File: src/rtl/sensor_conditioner.sv
// Purpose : per-channel sync + debounce + rise/fall pulses + stuck-high flag for track sensors.
// Latency : level/pulse change on the (DEBOUNCE_CYCLES+2)th edge after the raw change is first sampled.
// Backpress: none; free-running per-cycle pipeline, every channel updates every clock.
//
// Ports:
//   clk, rst_n      - system clock, asynchronous active-low reset
//   sensor_raw      - raw asynchronous sensor inputs (bit0 = S1)
//   sensor_level    - debounced level
//   sensor_rise     - one-cycle pulse on accepted 0->1
//   sensor_fall     - one-cycle pulse on accepted 1->0
//   sensor_stuck    - set after STUCK_CYCLES continuous accepted-high cycles, cleared with the fall
//   any_event       - OR of all rise and fall bits
module sensor_conditioner #(
    parameter int N_SENSORS       = 6,
    parameter int DEBOUNCE_CYCLES = 4,
    parameter int STUCK_CYCLES    = 1000
) (
    input  logic                 clk,
    input  logic                 rst_n,
    input  logic [N_SENSORS-1:0] sensor_raw,
    output logic [N_SENSORS-1:0] sensor_level,
    output logic [N_SENSORS-1:0] sensor_rise,
    output logic [N_SENSORS-1:0] sensor_fall,
    output logic [N_SENSORS-1:0] sensor_stuck,
    output logic                 any_event
);

    localparam int CNT_W = $clog2(DEBOUNCE_CYCLES) + 1;
    localparam int STK_W = $clog2(STUCK_CYCLES) + 1;
    localparam logic [CNT_W-1:0] CNT_LAST = CNT_W'(DEBOUNCE_CYCLES - 1);
    localparam logic [CNT_W-1:0] CNT_ONE  = CNT_W'(1);
    localparam logic [STK_W-1:0] STK_MAX  = STK_W'(STUCK_CYCLES);
    localparam logic [STK_W-1:0] STK_ONE  = STK_W'(1);

    typedef enum logic [1:0] {
        ST_LOW       = 2'd0,
        ST_PEND_HIGH = 2'd1,
        ST_HIGH      = 2'd2,
        ST_PEND_LOW  = 2'd3
    } state_t;

    // Two-flop synchronizer; r_sync2 is the clean sample the debouncers see.
    logic [N_SENSORS-1:0] r_sync1;
    logic [N_SENSORS-1:0] r_sync2;

    always_ff @(posedge clk or negedge rst_n) begin
        if (!rst_n) begin
            r_sync1 <= '0;
            r_sync2 <= '0;
        end else begin
            r_sync1 <= sensor_raw;
            r_sync2 <= r_sync1;
        end
    end

    for (genvar g = 0; g < N_SENSORS; g++) begin : g_ch
        state_t           r_state;
        logic [CNT_W-1:0] r_cnt;
        logic [STK_W-1:0] r_stk;
        logic             r_level;
        logic             r_rise;
        logic             r_fall;
        logic             r_stuck;

        logic             w_s;
        logic             w_in_high;
        logic             w_accept_fall;
        logic [STK_W-1:0] w_stk_inc;

        assign w_s           = r_sync2[g];
        assign w_in_high     = (r_state == ST_HIGH) || (r_state == ST_PEND_LOW);
        assign w_accept_fall = (r_state == ST_PEND_LOW) && !w_s && (r_cnt == CNT_LAST);
        // Saturate so a sensor held high forever never wraps back below threshold.
        assign w_stk_inc     = (r_stk == STK_MAX) ? r_stk : (r_stk + STK_ONE);

        always_ff @(posedge clk or negedge rst_n) begin
            if (!rst_n) begin
                r_state <= ST_LOW;
                r_cnt   <= '0;
                r_stk   <= '0;
                r_level <= 1'b0;
                r_rise  <= 1'b0;
                r_fall  <= 1'b0;
                r_stuck <= 1'b0;
            end else begin
                r_rise <= 1'b0;
                r_fall <= 1'b0;

                case (r_state)
                    ST_LOW: begin
                        if (w_s) begin
                            r_state <= ST_PEND_HIGH;
                            r_cnt   <= CNT_ONE;
                        end
                    end
                    ST_PEND_HIGH: begin
                        if (!w_s) begin
                            r_state <= ST_LOW;
                            r_cnt   <= '0;
                        end else if (r_cnt == CNT_LAST) begin
                            r_state <= ST_HIGH;
                            r_cnt   <= '0;
                            r_level <= 1'b1;
                            r_rise  <= 1'b1;
                        end else begin
                            r_cnt <= r_cnt + CNT_ONE;
                        end
                    end
                    ST_HIGH: begin
                        if (!w_s) begin
                            r_state <= ST_PEND_LOW;
                            r_cnt   <= CNT_ONE;
                        end
                    end
                    ST_PEND_LOW: begin
                        if (w_s) begin
                            r_state <= ST_HIGH;
                            r_cnt   <= '0;
                        end else if (r_cnt == CNT_LAST) begin
                            r_state <= ST_LOW;
                            r_cnt   <= '0;
                            r_level <= 1'b0;
                            r_fall  <= 1'b1;
                        end else begin
                            r_cnt <= r_cnt + CNT_ONE;
                        end
                    end
                    default: begin
                        r_state <= ST_LOW;
                        r_cnt   <= '0;
                    end
                endcase

                // Stuck count runs while the accepted level is high (a pending low
                // still counts); the flag drops on the same edge the fall is accepted.
                if (w_in_high && !w_accept_fall) begin
                    r_stk   <= w_stk_inc;
                    r_stuck <= (w_stk_inc == STK_MAX);
                end else begin
                    r_stk   <= '0;
                    r_stuck <= 1'b0;
                end
            end
        end

        assign sensor_level[g] = r_level;
        assign sensor_rise[g]  = r_rise;
        assign sensor_fall[g]  = r_fall;
        assign sensor_stuck[g] = r_stuck;
    end

    assign any_event = |(sensor_rise | sensor_fall);

endmodule

File: config.mk
export PLATFORM = asap7
export DESIGN_NAME = sensor_conditioner
export DESIGN_NICKNAME = d
export VERILOG_FILES = /design/src/rtl/sensor_conditioner.sv
export SDC_FILE = /design/constraint.sdc
export NUM_CORES = 1
export LEC_CHECK = 0
export BUFFER_PORTS_ARGS = -buffer_cell BUFx2_ASAP7_75t_R
export CELL_PAD_IN_SITES_DETAIL_PLACEMENT = 1
export CELL_PAD_IN_SITES_GLOBAL_PLACEMENT = 2
export CORE_ASPECT_RATIO = 0.7
export CORE_MARGIN = 1.2
export CORE_UTILIZATION = 40
export CORNER = BC
export CTS_BUF_LIST = BUFx8_ASAP7_75t_R
export DETAILED_ROUTE_END_ITERATION = 16
export PLACE_DENSITY_LB_ADDON = 0.1
export SYNTH_ARGS = -nofsm -noshare
export SYNTH_HDL_FRONTEND = slang
export SYNTH_SLANG_ARGS = --single-unit
export TNS_END_PERCENT = 30
File: constraint.sdc
# times in ps, capacitances in fF
create_clock -name clk -period 280 [get_ports clk]
set_clock_uncertainty 5 [all_clocks]
set_input_delay 28 -clock clk [delete_from_list [all_inputs] [get_ports clk]]
set_output_delay 28 -clock clk [all_outputs]
set_load 2 [all_outputs]
==> results.md, run 1 <==
- # diodes: 0
- Worst min path class: input pin to async pin
- Area of the multi-input gates: 34.8 µm²
- Hold buffers post-CTS: 21
- Core ar.: 224 µm²
- CTS buffer count: 17
- Rel. slew slack: 64.6%
- Least-Margin Pin Slew: 113 ps
- RSZ-0062 raised after global routing: false
- Critical R2R Launch: g_ch[0].r_stk[0]
- Leading area contributor after synthesis: DFFASRHQNx1
- Final hold slack: between 4 and 5 ps
- Distinct cells, synth: 31
- Post-synthesis sequential area ratio: roughly 55%
- Sum Neg Setup Slack: 0 ps
- DRT Pass-1 Iters: 4
- Pin count of the biggest net entering global routing: 53
- Crit-path slowest cell: DFFASRHQNx1
- Avg Cell Area, Syn: 0.152 µm²
- Hold Fails Final Rpt: 0
- Max-cap violations: 0
- TritonCTS Sinks: 132
- Slew Viols, Final: 0
- Row Count: 46
- Die X: 20.5 µm
- Arr. time, crit path: 206 ps
- Crit path kind: flip-flop to primary output
- Synth async-reset ratio: 100%
- Synth area leaders: DFFASRHQNx1 55%, AND3x1 5.3%, NAND2x1 4.6%, INVx1 4.3%, BUFx2 2.7%
- Max stage delay on crit path: 47 ps
- Fmax: about 4200 MHz
- PortBufs: 32
- TritonCTS clock tree: done
- Clock Root Buffer: BUFx8
- Top Ports: 33
- CP endpoint kind: primary output
- Number of setup buffers added after CTS: 0
- Lkg Pwr: 46.1 nW
- Initial Util: 40.9%
- P&R area growth vs syn: 15.3%
- Grt ovf: 0
- Syn Inst Count: 603
- Total global-route track usage: ~6.4%
- Final net count: ~780
- Fin crit period: 239 ps
- Main flop type after synthesis: DFFASRHQNx1
- Most common cell in the netlist: DFFASRHQNx1
- Area share of the largest cell type after synthesis: roughly 55%
- Vias: 5660
- Worst setup path endpoint: any_event
- Critical path origin: g_ch[0].r_rise
- Tcrit/Tclk final: 85.5%
- Die area: between 300 and 400 µm²
- Dpl hpwl: between 1000 and 1500 µm
- VDD IR max: 0.00432 V
- Fillers: approximately 1400
- Vias per cell: about 6.5
- Clock H-tree levels: 4
- Initial DRC Count: 123
- Antenna viol nets, final: 0
- Synth top cells by count: 132 x DFFASRHQNx1, 91 x INVx1, 55 x AND3x1
- Mapped cell area: between 90 and 100 µm²
- Design Power: approximately 2.2 mW
- First-pass GRT wire length: about 2600 µm
- Reg2reg end: g_ch[0].r_stk[10]
- Clock slew seen by the registers of the worst setup and hold paths: 12 ps
- Total wire length: about 1500 µm
- Startpoint types: flip-flop
- Clk Latency, worst-skew pair: 49 ps
- WL/cell: 1.75 µm
- Worst Path Required: 247 ps
- Clock tree buffer depth: 2
- Post-synthesis register bit count: between 100 and 150
- Pwr per Cell Area: 20400 nW/µm²
- Placer's final routability congestion estimate: 0.524
- YS warnings: 1
- Max FO, Critical Path: 2
- Post_cts resized: 0
- R2R depth: 5
- Residual DRC: 0
- Vias in the first global route: between 5000 and 6000
- Most used cell, CP: AND5x1
- Reg-to-reg setup timing slack: 46 ps
- Run status: finished, final reports clean
- Die H: 15.1 µm
- Final Setup Violations: 0
- Critical path, cell by cell: AND4x1, AND5x1, AND5x1, INVx1, BUFx2
- Sequential Area: 50.0 µm²
- Layout cell share with drive strength beyond 1: 21.4%
state kept, by name (all words and copies together) (netlist names):
signal / cells
g_ch.r_stuck: 6
r_sync1: 6
g_ch.r_stk: 66
g_ch.r_level: 6
r_sync2: 6
g_ch.r_state: 12
g_ch.r_cnt: 18
g_ch.r_rise: 6
g_ch.r_fall: 6
per-layer routing:
metal / global-route usage [%] / part of all wire [%] / wire, µm
M2: 15.8 / 46 / 712
M3: 11.7 / 46 / 711
M4: 2.20 / 5.2 / 80
M5: 1.78 / 2.1 / 32
M6: 0 / 0 / 0
M7: 0 / 0 / 0
final cells by class:
| cell class | instances | share of cell area, % |
|---|---|---|
| Inverter | 91 | 3.77 |
| Tie cell | 132 | 5.47 |
| Tap cell | 92 | 2.54 |
| Clock inverter | 12 | 0.746 |
| Sequential cell | 132 | 47.4 |
| Timing Repair Buffer | 56 | 3.98 |
| Clock buffer | 19 | 3.15 |
| Multi-Input combinational cell | 343 | 33.0 |
per-stage QoR:
stage          instance area, µm²  instances  util (%)  setup WS (ps)
6_report                      106        877      47.1           40.6
5_1_grt                       106        877      47.1           32.9
4_1_cts                       106        877      47.1           36.8
3_5_place_dp                 99.9        825      44.6           49.0
3_3_place_gp                 99.9        825      44.6           51.6
2_1_floorplan                97.3        734         -           56.8
worst max-delay path: cells and delay by family, from the launching register on:
family                 cells  cell delay [ps]
and+or+nand+nor            3               88
buffers and inverters      2               22
DFF                        1               47
report_power, final:
part | leakage, nW | switching (mW) | internal, mW | total [mW]
Sequential | 14.0 | 0.200 | 0.693 | 0.894
Combinational | 28.7 | 0.343 | 0.319 | 0.662
Clock | 3.38 | 0.275 | 0.322 | 0.596
Total | 46.1 | 0.818 | 1.33 | 2.15
logic make-up after synthesis:
| logic type | count (synthesis) | synth area share [%] |
|---|---|---|
| AO/OA/AOI/OAI | 62 | 7.37 |
| XOR/XNOR | 27 | 4.76 |
| buffers and inverters | 127 | 7.31 |
| flip-flops | 132 | 54.6 |
| other | 1 | 0.0478 |
| AND/OR/NAND/NOR | 254 | 25.9 |
cells in the final DEF, fill, tap and decap left out, types with 2 or more instances in the layout:
master	n
AND2x2	28
AND3x1	55
AND4x1	10
AND5x1	8
AO21x1	18
AOI21x1	16
BUFx2	52
BUFx3	3
BUFx8	19
DFFASRHQNx1	132
INVx1	93
INVx2	5
INVx3	3
NAND2x1	48
NOR2x1	24
OA211x2	2
OA21x2	7
OAI21x1	15
OAI22x1	2
OR2x2	17
OR3x1	24
OR4x1	22
OR5x1	14
TIEHIx1	132
XNOR2x1	2
XNOR2x2	11
XOR2x2	14
worst min path at each step:
stage	from	endpoint	slack [ps]	cells past startpoint
after floorplan	rst_n	g_ch[0].r_cnt[0]	6	0
after global placement	sensor_raw[2]	r_sync1[2]	24	1
after detailed placement	sensor_raw[3]	r_sync1[3]	24	1
after CTS	rst_n	g_ch[4].r_fall	6	3
after global routing	rst_n	g_ch[4].r_fall	6	3
final	rst_n	g_ch[4].r_fall	5	3
Note: power is estimated with default switching activity, not from simulation.
==> run 2: changes to the inputs <==
--- a/config.mk
+++ b/config.mk
@@ -10,7 +10,7 @@
 export CELL_PAD_IN_SITES_GLOBAL_PLACEMENT = 2
 export CORE_ASPECT_RATIO = 0.7
 export CORE_MARGIN = 1.2
-export CORE_UTILIZATION = 40
+export CORE_UTILIZATION = 30
 export CORNER = BC
 export CTS_BUF_LIST = BUFx8_ASAP7_75t_R
 export DETAILED_ROUTE_END_ITERATION = 16
==> run 2 against run 1 <==
  * Register-to-register slack better by 2 ps
  * Flip-flop and latch count did not move
  * Worst hold slack got worse by 4.3 ps
  * Clock power is 5.2% higher
  * Sequential share of layout area fell by 0.34 points
  * Via count is 0.55% higher
  * Die area increased by 28%
  * Final area grew 0.73%
  * Count of clock-buffer cells in the layout grew 2
  * Setup slack gained 1.6 ps
  * Cell count increased by 1.8%
  * Critical path depth stayed put
  * Largest cell class unchanged
  * Highest routed layer unchanged
==> results.md, run 2 (synthesized netlist as in run 1, its figures left out) <==
- Run status: finished, final reports clean
- Placed cell count: 842 (+2.1%)
- Grt ovf: 0 (unchanged)
- Initial Util: 30.8% (-10 points)
- Clock share of power: 28.7% (+1.0 points)
- Sum Neg Setup Slack: 0 ps (unchanged)
- Largest register FFs: 66 (unchanged)
- First-pass GRT wire length: 2680 µm (+4.2%)
- VDD IR max: 0.00685 V (+59%)
- Worst min path class: input pin to async pin
- CP endpoint kind: primary output
- Clock H-tree levels: 4 (unchanged)
- Clock tree buffer depth: 2 (unchanged)
- Clock slew seen by the registers of the worst setup and hold paths: 11 ps (about the same)
- Slew Viols, Final: 0 (unchanged)
- TritonCTS clock tree: done
- Hold buffers post-CTS: 20 (-4.8%)
- Final net count: 783 (+0.26%)
- Sequential Power Share: 41.0% (-0.5 points)
- Design Power: 2.19 mW (+1.6%)
- Worst Path Required: 247 ps (about the same)
- Max-cap violations: 0 (unchanged)
- CTS buffer count: 17 (unchanged)
- Lkg Pwr: 46.4 nW (+0.71%)
- Die area: 396 µm² (+28%)
- Die H: 17.0 µm (+13%)
- Vias in the first global route: 5480 (+2.7%)
- Clk Latency, worst-skew pair: 48 ps (about the same)
- Hold Fails Final Rpt: 0 (unchanged)
- Biggest regs: g_ch.r_stk x66, g_ch.r_cnt x18, g_ch.r_state x12
- DRT Pass-1 Iters: 2 (-2)
- Vias: 5691 (+0.55%)
- Vias per cell: 6.37 (-1.3%)
- RSZ-0062 raised after global routing: false
- Final Setup Violations: 0 (unchanged)
- Clock Root Buffer: BUFx8
- Arr. time, crit path: 205 ps (-2 ps)
- Antenna viol nets, final: 0 (unchanged)
- Post_cts resized: 0 (unchanged)
- Tcrit/Tclk final: 84.9% (-0.57 points)
- Fin crit period: 238 ps (-1.59 ps)
- Startpoint types: flip-flop
- Switching Fraction: 37.6% (-0.39 points)
- Fmax: 4210 MHz (+0.67%)
- Commonest non-fill, non-tap cells in the layout: 132 x DFFASRHQNx1, 132 x TIEHIx1, 91 x INVx1, 55 x AND3x1, 51 x BUFx2
- TritonCTS Sinks: 132 (unchanged)
- Row Count: 53 (+15%)
- Layout Cells excl Fill: 893 (+1.8%)
- Total global-route track usage: 5.28% (-1.1 points)
- Least-Margin Pin Slew: 134 ps (+20.6 ps)
- P&R area growth vs syn: 16.1%
- Die X: 23.3 µm (+14%)
- Placer's final routability congestion estimate: 0.537 (+2.6%)
- Residual DRC: 0 (unchanged)
- Biggest register: g_ch.r_stk
- WL/cell: 1.83 µm (+4.2%)
- # diodes: 0 (unchanged)
- Dpl hpwl: 1160 µm (+6.9%)
- Pint: 1.36 mW (+2.2%)
- Number of setup buffers added after CTS: 0 (unchanged)
- PortBufs: 32 (unchanged)
- Layout cell share with drive strength beyond 1: 21.9% (+0.45 points)
- Initial DRC Count: 111 (-9.8%)
- Rel. slew slack: 58.2% (-6.4 points)
- Crit path kind: flip-flop to primary output
- Sw Pwr: 822 µW (+0.55%)
- Total wire length: 1630 µm (+6.1%)
- Comb power frac: 30.4% (-0.3 points)
- Pwr per Cell Area: 20600 nW/µm² (+0.86%)
- Max FO, Critical Path: 2 (unchanged)
- Core ar.: 298 µm² (+33%)
- Pin count of the biggest net entering global routing: 46 (-13%)
- Top Ports: 33 (unchanged)
## run 2: cell types whose count changed in the layout (fill, tap and decap cells not counted)
cell,before,now
BUFx8,19,21
INVx5,1,0
BUFx6f,1,0
BUFx2,52,51
INVx1,93,91
INVx3,3,4
BUFx3,3,7
## run 2: worst paths after layout
path / cells after the start / end / startpoint / slack, ps
min: 2 / g_ch[3].r_cnt[0] / rst_n / 0.7
max: 5 / any_event / g_ch[0].r_rise / 42
min in group clk: 4 / r_sync1[3] / sensor_raw[3] / 9
min reg2reg: 1 / r_sync2[5] / r_sync1[5] / 24
max in group asynchronous: 3 / g_ch[5].r_state[0] / rst_n / 179
max reg2reg: 5 / g_ch[0].r_stk[10] / g_ch[0].r_stk[0] / 48
## run 2: metal layers
metal | track usage, % | up-vias | wire length, µm | part of all wire [%]
M4 | 2.08 | 42 | 87 | 5.3
M6 | 0 | 0 | 0 | 0
M5 | 1.55 | 0 | 38 | 2.3
M3 | 10.1 | 168 | 775 | 48
M1 | - | 2182 | - | -
M2 | 12.2 | 3299 | 728 | 45
M7 | 0 | - | 0 | 0
## run 2: layout make-up
cell class	count	area, µm²
Timing Repair Buffer	58	4.33
Tie cell	132	5.77
Inverter	91	3.98
Multi-Input combinational cell	343	34.8
Fill cell	1657	191
Clock buffer	21	3.67
Sequential cell	132	50.0
Clock inverter	10	0.671
Tap cell	106	3.09
## run 2: metrics by stage
| step | hold WS, ps | setup slack [ps] | util, % | instance area [µm²] |
|---|---|---|---|---|
| 3_5_place_dp | 24.1 | 49.1 | 33.8 | 101 |
| 6_report | 0.685 | 42.2 | 35.7 | 106 |
| 4_1_cts | 1.45 | 37.0 | 35.7 | 106 |
| 2_1_floorplan | 6.10 | 56.8 | - | 97.3 |
| 3_3_place_gp | 24.1 | 50.7 | 33.8 | 101 |
| 5_1_grt | 1.17 | 33.2 | 35.7 | 106 |
## run 2: critical path, cell delays in order, from the launching register on
cell	delay (ps)
DFFASRHQNx1	47
AND4x1	27
AND5x1	31
AND5x1	30
INVx1	6
BUFx2	15
## run 2: power groups by stage
stage	sequential [mW]	combinational, mW	clock [mW]
final	0.895	0.664	0.627
after global routing	0.910	0.704	0.668
after CTS	0.897	0.671	0.646
after detailed placement	0.907	0.662	0
after global placement	0.904	0.657	0
after floorplan	0.858	0.638	0
==> run 3: changes to the inputs <==
==> constraint.sdc (replaced) <==
# times in ps, capacitances in fF
create_clock -name clk -period 214 [get_ports clk]
set_clock_uncertainty 5 [all_clocks]
set_input_delay 21.4 -clock clk [delete_from_list [all_inputs] [get_ports clk]]
set_output_delay 21.4 -clock clk [all_outputs]
set_load 2 [all_outputs]
==> run 3 against run 2 <==
  * The run now ends with setup timing unresolved
  * Combinational power up 70%
  * Final area up 4.3%
  * First-iteration DRC count down 14%
  * Worst hold slack better by 9.8 ps
  * Clock power up 29%
  * Count of clock-buffer cells in the layout down 4
  * Sequential power up 18%
  * Flip-flop and latch count unchanged
  * Via count up 2.4%
  * Setup slack worse by 54 ps
  * Critical endpoint unchanged
==> results.md, run 3 (synthesized netlist as in run 1, its figures left out) <==
- DRT Pass-1 Iters: 4 (+2)
- Max FO, Critical Path: 2 (unchanged)
- Design Power: 3.00 mW (+37%)
- Area of the multi-input gates: 34.8 µm² (about the same)
- Vias per cell: 6.17 (-3.3%)
- First-pass GRT wire length: 2780 µm (+4.0%)
- Placer's final routability congestion estimate: 0.543 (+1.0%)
- Die H: 17.0 µm (unchanged)
- CP endpoint kind: primary output
- Rel. slew slack: 58.4% (+0.21 points)
- # diodes: 0 (unchanged)
- VDD IR max: 0.00869 V (+27%)
- Clock H-tree levels: 4 (unchanged)
- Clk Latency, worst-skew pair: 49 ps (+2 ps)
- Area after DPL: 105 µm² (+4.0%)
- Dpl hpwl: 1220 µm (+5.0%)
- Tcrit/Tclk final: 106%
- Fin area: 111 µm² (+4.3%)
- Residual DRC: 0 (unchanged)
- Core ar.: 298 µm² (unchanged)
- Clock tree buffer depth: 2 (unchanged)
- Top Ports: 33 (unchanged)
- Total global-route track usage: 5.52% (+0.24 points)
- Crit-path slowest cell: DFFASRHQNx1
- Final net count: 834 (+6.5%)
- Clock Root Buffer: BUFx8
- Sequential Power Share: 35.3% (-5.7 points)
- Lkg Pwr: 51.8 nW (+12%)
- TritonCTS clock tree: done
- Worst min path class: input pin to async pin
- Arr. time, crit path: 200 ps (-5 ps)
- Die X: 23.3 µm (unchanged)
- RSZ-0062 raised after global routing: true
- Sw Pwr: 1.16 mW (+40%)
- P&R area growth vs syn: 21.1%
- Failing checks: setup timing
- Largest register FFs: 66 (unchanged)
- Total wire length: 1700 µm (+4.2%)
- Reg2reg end: g_ch[4].r_stk[9]
- Initial DRC Count: 96 (-14%)
- Biggest register: g_ch.r_stk
- Pint: 1.85 mW (+35%)
- Clock slew seen by the registers of the worst setup and hold paths: 12 ps (about the same)
- Max-cap violations: 0 (unchanged)
- Critical path, cell by cell: AND4x1, AND5x1, AND5x1, INVx1, BUFx3
- Final Setup Violations: 1 (+1)
- Biggest regs: g_ch.r_stk x66, g_ch.r_cnt x18, g_ch.r_state x12
- CTS buffer count: 17 (unchanged)
- Switching Fraction: 38.5% (+0.87 points)
- Pin count of the biggest net entering global routing: 35 (-24%)
- Fin crit period: 226 ps
- Startpoint types: flip-flop
- Setup ws final: -12.3 ps (-54.5 ps)
- Fmax: 4420 MHz
- TritonCTS Sinks: 132 (unchanged)
- Pwr per Cell Area: 27100 nW/µm² (+32%)
- Fillers: 1709 (+3.1%)
- Critical R2R Launch: g_ch[4].r_stk[2]
- Most used cell, CP: AND5x1
- Hold Fails Final Rpt: 0 (unchanged)
- Die area: 396 µm² (unchanged)
- Vias: 5826 (+2.4%)
- Antenna viol nets, final: 0 (unchanged)
- Vias in the first global route: 5593 (+2.1%)
- Initial Util: 30.8% (unchanged)
- Slew Viols, Final: 0 (unchanged)
- R2R depth: 5 (unchanged)
- WL/cell: 1.80 µm (-1.6%)
- Layout cell share with drive strength beyond 1: 26.8% (+5.0 points)
- Final hold slack: 10.5 ps (+9.76 ps)
- Worst Path Required: 188 ps (-59 ps)
- Commonest non-fill, non-tap cells in the layout: 132 x DFFASRHQNx1, 132 x TIEHIx1, 91 x INVx1, 57 x BUFx2, 55 x AND3x1
- Max stage delay on crit path: 47 ps (about the same)
- Sequential Area: 50.0 µm² (unchanged)
- Least-Margin Pin Slew: 133 ps (-0.687 ps)
- Grt ovf: 0 (unchanged)
- PortBufs: 32 (unchanged)
- Reg-to-reg setup timing slack: 5 ps (-43 ps)
- Clock share of power: 26.9% (-1.8 points)
- Crit path kind: flip-flop to primary output
- Run status: finished, violations left
- Comb power frac: 37.8% (+7.4 points)
- Row Count: 53 (unchanged)
run 3: power groups by stage:
stage	clock network (mW)	logic [mW]	registers (mW)
6_report	0.807	1.13	1.06
5_1_grt	0.863	1.20	1.07
4_1_cts	0.830	1.14	1.06
3_5_place_dp	0	1.13	1.08
3_3_place_gp	0	1.12	1.07
2_1_floorplan	0	0.834	1.12
run 3: worst max path at each step:
| stage | startpoint | to | slack (ps) | cells past startpoint |
|---|---|---|---|---|
| global route | g_ch[0].r_rise | any_event | -22 | 5 |
| global placement | g_ch[4].r_stk[2] | g_ch[4].r_stk[9] | 11 | 5 |
| CTS | g_ch[0].r_rise | any_event | -16 | 5 |
| floorplan | g_ch[0].r_stk[1] | g_ch[0].r_stk[10] | -1 | 5 |
| detailed placement | g_ch[4].r_stk[2] | g_ch[4].r_stk[9] | 9 | 5 |
| finish | g_ch[0].r_rise | any_event | -12 | 5 |
run 3: critical path, delay by kind of cell (launching register included):
| family | cells | cell delay [ps] |
|---|---|---|
| buf+inv | 2 | 21 |
| flops | 1 | 47 |
| simple gates | 3 | 82 |
run 3: stage by stage:
stage               util, %  TNS (ps)  setup WS (ps)  std cells
finish                 37.3     -12.3          -12.3        945
global route           37.3     -21.7          -21.7        945
CTS                    37.3     -15.5          -15.5        945
detailed placement     35.1         0           8.69        885
global placement       35.1         0           10.9        885
floorplan                 -     -1.30          -1.30        734
run 3: final cells by class:
cell class | count | share of cell area (%)
timing repair buffer | 109 | 8.06
tap | 106 | 2.79
clock buffer | 17 | 2.68
multi-input combinational | 343 | 31.4
clock inverter | 15 | 1.16
inverter | 91 | 3.59
sequential | 132 | 45.1
tie | 132 | 5.21
run 3: what timing repair did:
action | 4_1_cts | 5_1_grt
resized for setup | 1 | 0
pin swaps | 3 | 0
endpoints found under the hold margin | 40 | 0
setup endpoints to repair | 1 | 1
gates cloned | 0 | 0
hold buffers | 27 | 0
setup buffers | 1 | 0
run 3: metal layers:
metal  share of wire (%)  GRT usage [%]  routed length [µm]  up-vias
M7                     0              0                   0        -
M6                     0              0                   0        0
M5                   1.8           1.34                  30        0
M4                   4.2           2.02                  72       38
M3                    47           10.2                 795      144
M2                    47           13.5                 801     3359
M1                     -              -                   -     2285
